[src/rtl/fetch_unit_pkg.sv]
// Shared definitions for the instruction fetch stage and the bitty control unit it feeds.
package fetch_unit_pkg;

  localparam int unsigned INSTR_W            = 16;
  localparam logic [15:0] HALT_INSTR_DEFAULT = 16'hFFFF;

  // Instruction field positions decoded downstream
  localparam int unsigned DST_MSB     = 15;
  localparam int unsigned DST_LSB     = 13;
  localparam int unsigned SRC_MSB     = 12;
  localparam int unsigned SRC_LSB     = 10;
  localparam int unsigned ALU_SEL_MSB = 4;
  localparam int unsigned ALU_SEL_LSB = 2;

  typedef enum logic [2:0] {
    IDLE     = 3'd0,
    FETCH    = 3'd1,
    WAIT_MEM = 3'd2,
    ISSUE    = 3'd3,
    HALTED   = 3'd4
  } state_t;

endpackage

[src/rtl/fetch_unit_if.sv]
// Instruction memory read port plus the issue handshake towards the control unit.
interface fetch_unit_if #(
  parameter int unsigned ADDR_W  = 8,
  parameter int unsigned INSTR_W = 16
);
  logic [ADDR_W-1:0]  mem_addr;
  logic               mem_rd_en;
  logic [INSTR_W-1:0] mem_rdata;
  logic [INSTR_W-1:0] instruction;
  logic               run;
  logic               done;

  modport master (
    output mem_addr, mem_rd_en, instruction, run,
    input  mem_rdata, done
  );

  modport slave (
    input  mem_addr, mem_rd_en, instruction, run,
    output mem_rdata, done
  );
endinterface

[src/rtl/fetch_unit.sv]
// Instruction fetch stage: PC register plus fetch/issue FSM in front of the control unit.
// Words come from a 1-cycle-latency synchronous memory; a halt word parks the unit.
module fetch_unit #(
  parameter int unsigned        ADDR_W     = 8,
  parameter int unsigned        INSTR_W    = fetch_unit_pkg::INSTR_W,
  parameter logic [ADDR_W-1:0]  START_ADDR = '0,
  parameter logic [INSTR_W-1:0] HALT_INSTR = fetch_unit_pkg::HALT_INSTR_DEFAULT
) (
  input  logic              clk,
  input  logic              reset,
  input  logic              enable,
  input  logic              load_pc,
  input  logic [ADDR_W-1:0] load_addr,
  output logic [ADDR_W-1:0] pc,
  output logic              halted,
  fetch_unit_if.master      bus
);
  import fetch_unit_pkg::*;

  state_t             state_q, state_d;
  logic [ADDR_W-1:0]  pc_q, pc_d;
  logic [ADDR_W-1:0]  addr_q, addr_d;
  logic               rd_en_q, rd_en_d;
  logic               run_q, run_d;
  logic               halted_q, halted_d;
  logic [INSTR_W-1:0] instr_q, instr_d;
  logic [ADDR_W-1:0]  pc_inc;

  assign pc_inc = pc_q + ADDR_W'(1);

  always_ff @(posedge clk or negedge reset) begin
    if (!reset) begin
      state_q  <= IDLE;
      pc_q     <= START_ADDR;
      addr_q   <= START_ADDR;
      rd_en_q  <= 1'b0;
      run_q    <= 1'b0;
      halted_q <= 1'b0;
      instr_q  <= '0;
    end else begin
      state_q  <= state_d;
      pc_q     <= pc_d;
      addr_q   <= addr_d;
      rd_en_q  <= rd_en_d;
      run_q    <= run_d;
      halted_q <= halted_d;
      instr_q  <= instr_d;
    end
  end

  // Next-state and next-output logic; the read strobe is raised on entry to FETCH
  always_comb begin
    state_d  = state_q;
    pc_d     = pc_q;
    addr_d   = addr_q;
    rd_en_d  = 1'b0;
    run_d    = run_q;
    halted_d = halted_q;
    instr_d  = instr_q;
    unique case (state_q)
      IDLE: begin
        if (load_pc) begin
          pc_d   = load_addr;
          addr_d = load_addr;
        end else if (enable) begin
          state_d = FETCH;
          rd_en_d = 1'b1;
          addr_d  = pc_q;
        end
      end
      FETCH: state_d = WAIT_MEM;
      WAIT_MEM: begin
        if (bus.mem_rdata == HALT_INSTR) begin
          state_d  = HALTED;
          halted_d = 1'b1;
        end else begin
          state_d = ISSUE;
          instr_d = bus.mem_rdata;
          run_d   = 1'b1;
        end
      end
      ISSUE: begin
        if (bus.done) begin
          run_d = 1'b0;
          pc_d  = pc_inc;
          if (enable) begin
            state_d = FETCH;
            rd_en_d = 1'b1;
            addr_d  = pc_inc;
          end else begin
            state_d = IDLE;
          end
        end
      end
      HALTED: begin
        if (load_pc) begin
          state_d  = IDLE;
          pc_d     = load_addr;
          addr_d   = load_addr;
          halted_d = 1'b0;
        end
      end
      default: state_d = IDLE;
    endcase
  end

  assign bus.mem_addr    = addr_q;
  assign bus.mem_rd_en   = rd_en_q;
  assign bus.instruction = instr_q;
  assign bus.run         = run_q;
  assign pc              = pc_q;
  assign halted          = halted_q;

endmodule

[src/flat_wrapper.sv]
// flat-port wrapper written by rule: the top's interface ports become plain ports
module fetch_unit_flat import fetch_unit_pkg::*;
#(
  parameter int unsigned        ADDR_W     = 8,
  parameter int unsigned        INSTR_W    = fetch_unit_pkg::INSTR_W,
  parameter logic [ADDR_W-1:0]  START_ADDR = '0,
  parameter logic [INSTR_W-1:0] HALT_INSTR = fetch_unit_pkg::HALT_INSTR_DEFAULT
)
  (clk, reset, enable, load_pc, load_addr, pc, halted, bus_mem_addr, bus_mem_rd_en, bus_instruction, bus_run, bus_mem_rdata, bus_done);
  fetch_unit_if #(.ADDR_W(ADDR_W), .INSTR_W(INSTR_W)) bus_i ();
  input  logic clk;
  input  logic reset;
  input  logic enable;
  input  logic load_pc;
  input  logic [ADDR_W-1:0] load_addr;
  output logic [ADDR_W-1:0] pc;
  output logic halted;
  output wire logic [$bits(bus_i.mem_addr)-1:0] bus_mem_addr;
  output wire logic [$bits(bus_i.mem_rd_en)-1:0] bus_mem_rd_en;
  output wire logic [$bits(bus_i.instruction)-1:0] bus_instruction;
  output wire logic [$bits(bus_i.run)-1:0] bus_run;
  input wire logic [$bits(bus_i.mem_rdata)-1:0] bus_mem_rdata;
  input wire logic [$bits(bus_i.done)-1:0] bus_done;
  assign bus_mem_addr = bus_i.mem_addr;
  assign bus_mem_rd_en = bus_i.mem_rd_en;
  assign bus_instruction = bus_i.instruction;
  assign bus_run = bus_i.run;
  assign bus_i.mem_rdata = bus_mem_rdata;
  assign bus_i.done = bus_done;
  fetch_unit #(.ADDR_W(ADDR_W), .INSTR_W(INSTR_W), .START_ADDR(START_ADDR), .HALT_INSTR(HALT_INSTR)) u_core (.clk(clk), .reset(reset), .enable(enable), .load_pc(load_pc), .load_addr(load_addr), .pc(pc), .halted(halted), .bus(bus_i));
endmodule
[config.mk]
export PLATFORM = ihp-sg13g2
export DESIGN_NAME = fetch_unit_flat
export DESIGN_NICKNAME = d
export VERILOG_FILES = /design/src/rtl/fetch_unit_pkg.sv /design/src/rtl/fetch_unit_if.sv /design/src/rtl/fetch_unit.sv /design/src/flat_wrapper.sv
export SDC_FILE = /design/constraint.sdc
export NUM_CORES = 1
export LEC_CHECK = 0
export BUFFER_PORTS_ARGS = -buffer_cell sg13g2_buf_1
export CAP_MARGIN = 20
export CORE_UTILIZATION = 52
export DETAILED_ROUTE_END_ITERATION = 6
export PLACE_DENSITY_LB_ADDON = 0.05
export SLEW_MARGIN = 0
export SYNTH_ARGS = -nofsm -noshare
export SYNTH_HDL_FRONTEND = slang
export SYNTH_SLANG_ARGS = --single-unit
[constraint.sdc]
create_clock -name clk -period 1.2 [get_ports clk]
set_input_delay 0.06 -clock clk [delete_from_list [all_inputs] [get_ports clk]]
set_output_delay 0.06 -clock clk [all_outputs]
set_load 0.05 [all_outputs]
==> results by group, run 1 <==
Clocking
  – Cts hold-fix bufs: 0
  – Clock Latency Late Sink: 0.23 ns
  – CTS max path bufs: 2
  – Clk pin slew, worst setup/hold paths: 0.04 ns
  – Postcts setup bufs: 0
  – CTS Buf Count: 9
  – Clock Sinks: 38
  – Clk root buf: buf_4
  – H-tree Lvls: 3
  – Resized cells post-CTS: 0
  – TritonCTS clock tree: built

Place
  – Placed Instances: 291
  – Gpl congestion: 0.490
  – Buffers on Ports: 63
  – Placed inst area: 4180 µm²
  – Final HPWL DP: 5950 µm

Power and ir drop
  – Sequential Power Share: 0.458
  – Switching Share: 0.386
  – Clock group share of total power: 0.092
  – Logic gate share of total power: 0.450
  – LEAKAGE: 158 nW
  – Max IR drop VDD: 12.4 mV
  – PD cells: 1400 nW/µm²
  – Internal Power: 3.72 mW
  – Psw: 2.33 mW

STA
  – Setup Viol. Count Final: 0
  – Final setup TNS: 0 ns
  – Final Skew: 0.00476 ns
  – Pins over their fanout limit: 0
  – Max-slew violation count: 0
  – RSZ-0062 raised after global routing: false
  – Slew @ Worst Pin: 0.231 ns
  – Min Tclk post-route: 1.11 ns
  – Slew HR: 0.908
  – Fmax: 898 MHz
  – Final Hold Fails: 0
  – Final Cycle Share: 0.928

Floorplanning
  – Die Y: 118 µm
  – Die width: 118 µm
  – Tapcell count: 0
  – Ports: 64
  – Die area: 13,900 µm²
  – Std-Cell Rows: 21
  – Core footprint: 6550 µm²
  – Initial Util: 0.545

Finish
  – Nets: 331
  – Layout fillers: 352
  – Reg area: 1860 µm²
  – Ant diodes: 0
  – Multi-input gate area: 1500 µm²
  – Final Instance Area: 4330 µm²
  – Final Non-Filler Cells: 302
  – Share of cells above drive strength 1: 0.0894
  – Layout overhead on the synthesized area: 21.2%

Setup path
  – Startpoint Class: register
  – Slowest CP cell: dfrbpq_1
  – Crit path DAT: 1.22 ns
  – Kind of critical path: register to register
  – Worst path top cell family by delay: simple AND/OR/NAND/NOR gates
  – CP max stage delay: 0.26 ns
  – CP endpoint kind: register
  – CP cell instances: nor2b_1 > nor2b_2 > nand2_2 > buf_8 > mux2_2
  – CP Max Fanout: 8
  – Buf+Inv Stages, Crit Path: 1
  – Crit path required time: 1.31 ns

Drt
  – Vias per cell: 5.99
  – DRC Markers: 0
  – Routed len/inst: 24.2 µm
  – Routed WL: 7310 µm
  – Remaining antenna violation count: 0
  – DRT iter0 DRCs: 83
  – Via count: 1,809
  – DR pass1 iterations: 4

Run
  – Max-cap violations: 0

Yosys
  – Largest area contributor in the netlist: dfrbpq_1
  – Mapped Nets: 233
  – Largest cells by area after synthesis: dfrbpq_1 52%, o21ai_1 5.6%, a22oi_1 5.2%
  – Register area share after synthesis: 0.522
  – Count leader, synth: dfrbpq_1
  – Synthesized area: 3570 µm²
  – Most instantiated cells after synthesis: 38 x dfrbpq_1, 22 x o21ai_1, 17 x a21oi_1, 17 x a22oi_1, 16 x inv_1
  – Count of state elements after synthesis: 38
  – Post-Syn Instances: 204
  – Post-synth top area share: 0.522
  – YS warnings: 1
  – Distinct cells, synth: 29
  – Main synth FF type: dfrbpq_1
  – Syn_area_per_cell: 17.5 µm²

Global routing
  – Global-route wire length before repair: 11,600 µm
  – Gr ovfl total: 0
  – Vias in the first global route: 1,836
  – Largest net degree at the start of global routing: 9
  – GRT Util Overall: 0.0765
  – Initial antenna violation count: 0

Run status
  – Status: completed

Min path
  – Hold WC Path Type: primary input to register
-- through the flow --
step                      hold WS, ns   util  worst slack (ns)  power [mW]
final                          0.0366  0.660            0.0860        6.05
after global routing           0.0115  0.660           0.00447        6.39
after CTS                      0.0251  0.659            0.0761        6.09
after detailed placement        0.267  0.637            0.0800        5.53
after global placement          0.267  0.637            0.0691        5.50
after floorplan                 0.157      -            0.0286        4.83
-- cells by family after synthesis --
family          share of synthesized area
simple gates                        0.147
mux                                0.0844
compound gates                      0.174
buf+inv                            0.0600
xor+xnor                           0.0122
flops                               0.522
-- metal layers --
layer   wire, µm  global-route usage  share of wire
Metal2      3700               0.189           0.51
Metal4       199                   0          0.027
Metal3      3420               0.124           0.47
Metal5         0                   0              0
-- cell type report --
class	instances	area share
clock buffers	9	0.0302
clock inverters	2	0.00252
inverters	16	0.0201
multi-input cells	140	0.347
flip-flops and latches	38	0.430
repair buffers	97	0.170
-- cell usage in the layout (no fill, tap or decap), drive strengths merged --
| cell | synthesis | final |
|---|---|---|
| buf | 10 | 106 |
| dfrbpq | 38 | 38 |
| o21ai | 22 | 22 |
| inv | 16 | 18 |
| a21oi | 17 | 17 |
| a22oi | 17 | 17 |
| nor2 | 16 | 16 |
| mux2 | 16 | 16 |
| nand2 | 14 | 14 |
| nand3 | 6 | 6 |
| nor2b | 5 | 5 |
| and2 | 4 | 4 |
| nand4 | 4 | 4 |
| a221oi | 4 | 4 |
| xnor2 | 3 | 3 |
| and4 | 2 | 2 |
| or2 | 2 | 2 |
| a21o | 2 | 2 |
| nor3 | 2 | 2 |
| nand2b | 2 | 2 |
| and3 | 1 | 1 |
| nor4 | 1 | 1 |
-- worst reg2reg max path, delay by kind of cell, from the launching register on --
family / cells / stage delay, ns
AND/OR/NAND/NOR: 3 / 0.45
flip-flops: 1 / 0.26
buffers and inverters: 1 / 0.14
multiplexers: 1 / 0.14
-- power groups by stage --
stage | sequential, mW | clock [mW] | combinational (mW)
2_1_floorplan | 3.66 | 0 | 1.17
3_3_place_gp | 2.78 | 0 | 2.72
3_5_place_dp | 2.79 | 0 | 2.73
4_1_cts | 2.77 | 0.573 | 2.75
5_1_grt | 2.83 | 0.622 | 2.94
6_report | 2.77 | 0.559 | 2.72
-- path summary, 6_finish.rpt --
path | startpoint | to | slack [ns] | depth (start not counted)
max | u_core.state_q[1] | u_core.bus.instruction[2] | 0.09 | 5
min | bus_mem_rdata[11] | u_core.bus.instruction[11] | 0.04 | 2
max reg2reg | u_core.state_q[1] | u_core.bus.instruction[2] | 0.09 | 5
min reg2reg | u_core.bus.mem_addr[3] | u_core.bus.mem_addr[3] | 0.30 | 2
max in group asynchronous | reset | u_core.bus.instruction[4] | 0.72 | 3
min in group asynchronous | reset | u_core.bus.mem_addr[5] | 0.16 | 1
-- state kept, by name (all words and copies together) (netlist names) --
signal	cells
u_core.bus.mem_rd_en	1
u_core.bus.instruction	16
u_core.bus.mem_addr	8
u_core.bus.run	1
u_core.state_q	3
u_core.pc	8
u_core.halted	1
Note: power is estimated with default switching activity, not from simulation.
==> run 2: changes to the inputs <==
Settings changed: CTS_CLUSTER_SIZE from default to 5.
Clock period 1.2 ns to 1.25 ns, I/O delays scaled along.
==> run 2 against run 1 <==
  * Sequential power fell by 4%
  * Cell count down 0.99%
  * Sequential share of layout area fell by 0.11 points
  * Maximum frequency is 4.5% lower
  * Clock power is 2% lower
  * Clock skew is essentially flat
  * Critical path depth unchanged
  * Routed wire length increased by 2.1%
  * Combinational power decreased by 4%
  * Final area increased by 0.25%
  * First-iteration DRC count is 7.2% lower
  * Largest cell class unchanged
==> results by group, run 2 (same netlist as run 1, synthesis figures left out) <==
Run status
  – Status: completed (unchanged)

Setup path
  – FF-to-FF setup slack: 0.08 ns (was 0.09 ns)
  – Reg2Reg Depth: 5 (unchanged)
  – CP max stage delay: 0.27 ns (was 0.26 ns)
  – Crit path required time: 1.36 ns (was 1.31 ns)
  – R2r endpoint: u_core.bus.instruction[2] (unchanged)
  – CP endpoint kind: register (unchanged)
  – Slowest CP cell: dfrbpq_1 (unchanged)
  – Kind of critical path: register to register (unchanged)
  – CP cell instances: nor2b_1 > nor2b_2 > nand2_2 > buf_8 > mux2_2 (unchanged)
  – Crit path DAT: 1.28 ns (was 1.22 ns)
  – Buf+Inv Stages, Crit Path: 1 (unchanged)
  – CP Max Fanout: 8 (unchanged)
  – Worst r2r src: u_core.state_q[1] (unchanged)
  – Startpoint Class: register (unchanged)
  – Worst path top cell family by delay: simple AND/OR/NAND/NOR gates (unchanged)

Drt
  – Via count: 1,778 (was 1,809)
  – Vias per cell: 5.95 (was 5.99)
  – DRT iter0 DRCs: 77 (was 83)
  – DRC Markers: 0 (unchanged)
  – Metal4 routed WL: 31 µm (was 199 µm)
  – Max Used Layer: Metal4 (unchanged)
  – WL Metal3: 3540 µm (was 3420 µm)
  – Routed WL: 7470 µm (was 7310 µm)
  – Metal2 WL: 3900 µm (was 3700 µm)
  – DR pass1 iterations: 4 (unchanged)
  – Remaining antenna violation count: 0 (unchanged)
  – Routed len/inst: 25.0 µm (was 24.2 µm)

Floorplanning
  – Tapcell count: 0 (unchanged)
  – Die width: 118 µm (unchanged)
  – Die Y: 118 µm (unchanged)
  – Core footprint: 6550 µm² (unchanged)
  – Ports: 64 (unchanged)
  – Initial Util: 0.545 (unchanged)
  – Die area: 13,900 µm² (unchanged)
  – Std-Cell Rows: 21 (unchanged)

Run
  – Max-cap violations: 0 (unchanged)

Power and ir drop
  – Max IR drop VDD: 11.0 mV (was 12.4 mV)
  – LEAKAGE: 156 nW (was 158 nW)
  – PD cells: 1350 nW/µm² (was 1400 nW/µm²)

Place
  – Placed inst area: 4190 µm² (was 4180 µm²)
  – Final HPWL DP: 6050 µm (was 5950 µm)
  – Buffers on Ports: 63 (unchanged)
  – Gpl congestion: 0.487 (was 0.490)

Global routing
  – Largest net degree at the start of global routing: 9 (unchanged)
  – Initial antenna violation count: 0 (unchanged)
  – GRT Util Overall: 0.0775 (was 0.0765)
  – Global-route wire length before repair: 11,800 µm (was 11,600 µm)
  – Gr ovfl total: 0 (unchanged)
  – Vias in the first global route: 1,840 (was 1,836)

STA
  – Final Skew: 0.00515 ns (was 0.00476 ns)
  – Final Cycle Share: 0.934 (was 0.928)
  – Min Tclk post-route: 1.17 ns (was 1.11 ns)
  – Slew HR: 0.890 (was 0.908)
  – Slew @ Worst Pin: 0.276 ns (was 0.231 ns)
  – Max-slew violation count: 0 (unchanged)
  – Setup Viol. Count Final: 0 (unchanged)
  – RSZ-0062 raised after global routing: false (unchanged)
  – Fmax: 857 MHz (was 898 MHz)
  – Final setup TNS: 0 ns (unchanged)
  – Tightest hold margin: 0.0345 ns (was 0.0366 ns)
  – Final Hold Fails: 0 (unchanged)
  – Pins over their fanout limit: 0 (unchanged)

Finish
  – Multi-input gate area: 1500 µm² (about the same)
  – Share of cells above drive strength 1: 0.0903 (was 0.0894)
  – Final Instance Area: 4340 µm² (was 4330 µm²)
  – Most common cell after layout, fill and taps aside: buf_1 (unchanged)
  – Layout fillers: 359 (was 352)
  – Leading cell types in the layout, fill and taps excluded: 87 x buf_1, 38 x dfrbpq_1, 22 x o21ai_1 (was 91 x buf_1, 38 x dfrbpq_1, 22 x o21ai_1)
  – Nets: 328 (was 331)
  – Fin util: 0.662 (was 0.660)
  – Layout overhead on the synthesized area: 21.5% (was 21.2%)
  – Max reg flops: 16 (unchanged)
  – Reg area: 1860 µm² (unchanged)
  – Ant diodes: 0 (unchanged)

Clocking
  – CTS Buf Count: 9 (unchanged)
  – Clk pin slew, worst setup/hold paths: 0.04 ns (about the same)
  – H-tree Lvls: 3 (unchanged)
  – Clock Sinks: 38 (unchanged)
  – Clock Latency Late Sink: 0.23 ns (about the same)
  – Clk root buf: buf_4 (unchanged)
  – CTS max path bufs: 2 (unchanged)
  – Postcts setup bufs: 0 (unchanged)
  – TritonCTS clock tree: built (unchanged)

Min path
  – Worst Hold Endpoint: u_core.bus.instruction[11] (unchanged)
  – Hold WC Path Type: primary input to register (unchanged)
  – Hold path depth: 2 (unchanged)
  – Worst Min Path Start: bus_mem_rdata[11] (unchanged)
run 2: repair_timing:
action	in CTS	in global routing
endpoints found under the setup margin	0	3
resized for setup	0	1
hold buffers	0	0
run 2: cell type report:
type / count / area share
clock inverter: 2 / 0.00251
inverter: 16 / 0.0201
sequential: 38 / 0.429
multi-input combinational: 140 / 0.345
timing repair buffer: 94 / 0.173
clock buffer: 9 / 0.0301
run 2: through the flow:
step                instances  power [mW]  setup WS (ns)
floorplan                 204        4.64         0.0786
global placement          288        5.30          0.154
detailed placement        288        5.32         0.0791
CTS                       299        5.87         0.0662
global route              299        6.16         0.0290
finish                    299        5.84         0.0830
run 2: metal layers:
| layer | global-route usage | vias up |
|---|---|---|
| Metal3 | 0.128 | 9 |
| Metal1 | - | 950 |
| Metal5 | 0 | - |
| Metal2 | 0.190 | 819 |
| Metal4 | 0 | 0 |
run 2: power by group:
part	switching (mW)	internal, mW
Combinational	1.74	0.883
Clock	0.278	0.268
Sequential	0.235	2.44
run 2: worst max path at each step:
stage / start / end / cells after the start
final: u_core.state_q[1] / u_core.bus.instruction[2] / 5
after global routing: u_core.state_q[1] / u_core.bus.instruction[2] / 5
after CTS: u_core.state_q[1] / u_core.bus.mem_addr[5] / 6
after detailed placement: u_core.state_q[1] / u_core.bus.mem_addr[5] / 6
after global placement: bus_mem_rdata[1] / u_core.bus.instruction[0] / 7
after floorplan: u_core.pc[0] / u_core.pc[7] / 5
run 2: worst register-to-register path, stage delays in order, from the launching register on:
cell and delay, ns:
dfrbpq_1 0.27, nor2b_1 0.18, nor2b_2 0.15, nand2_2 0.17, buf_8 0.14, mux2_2 0.14
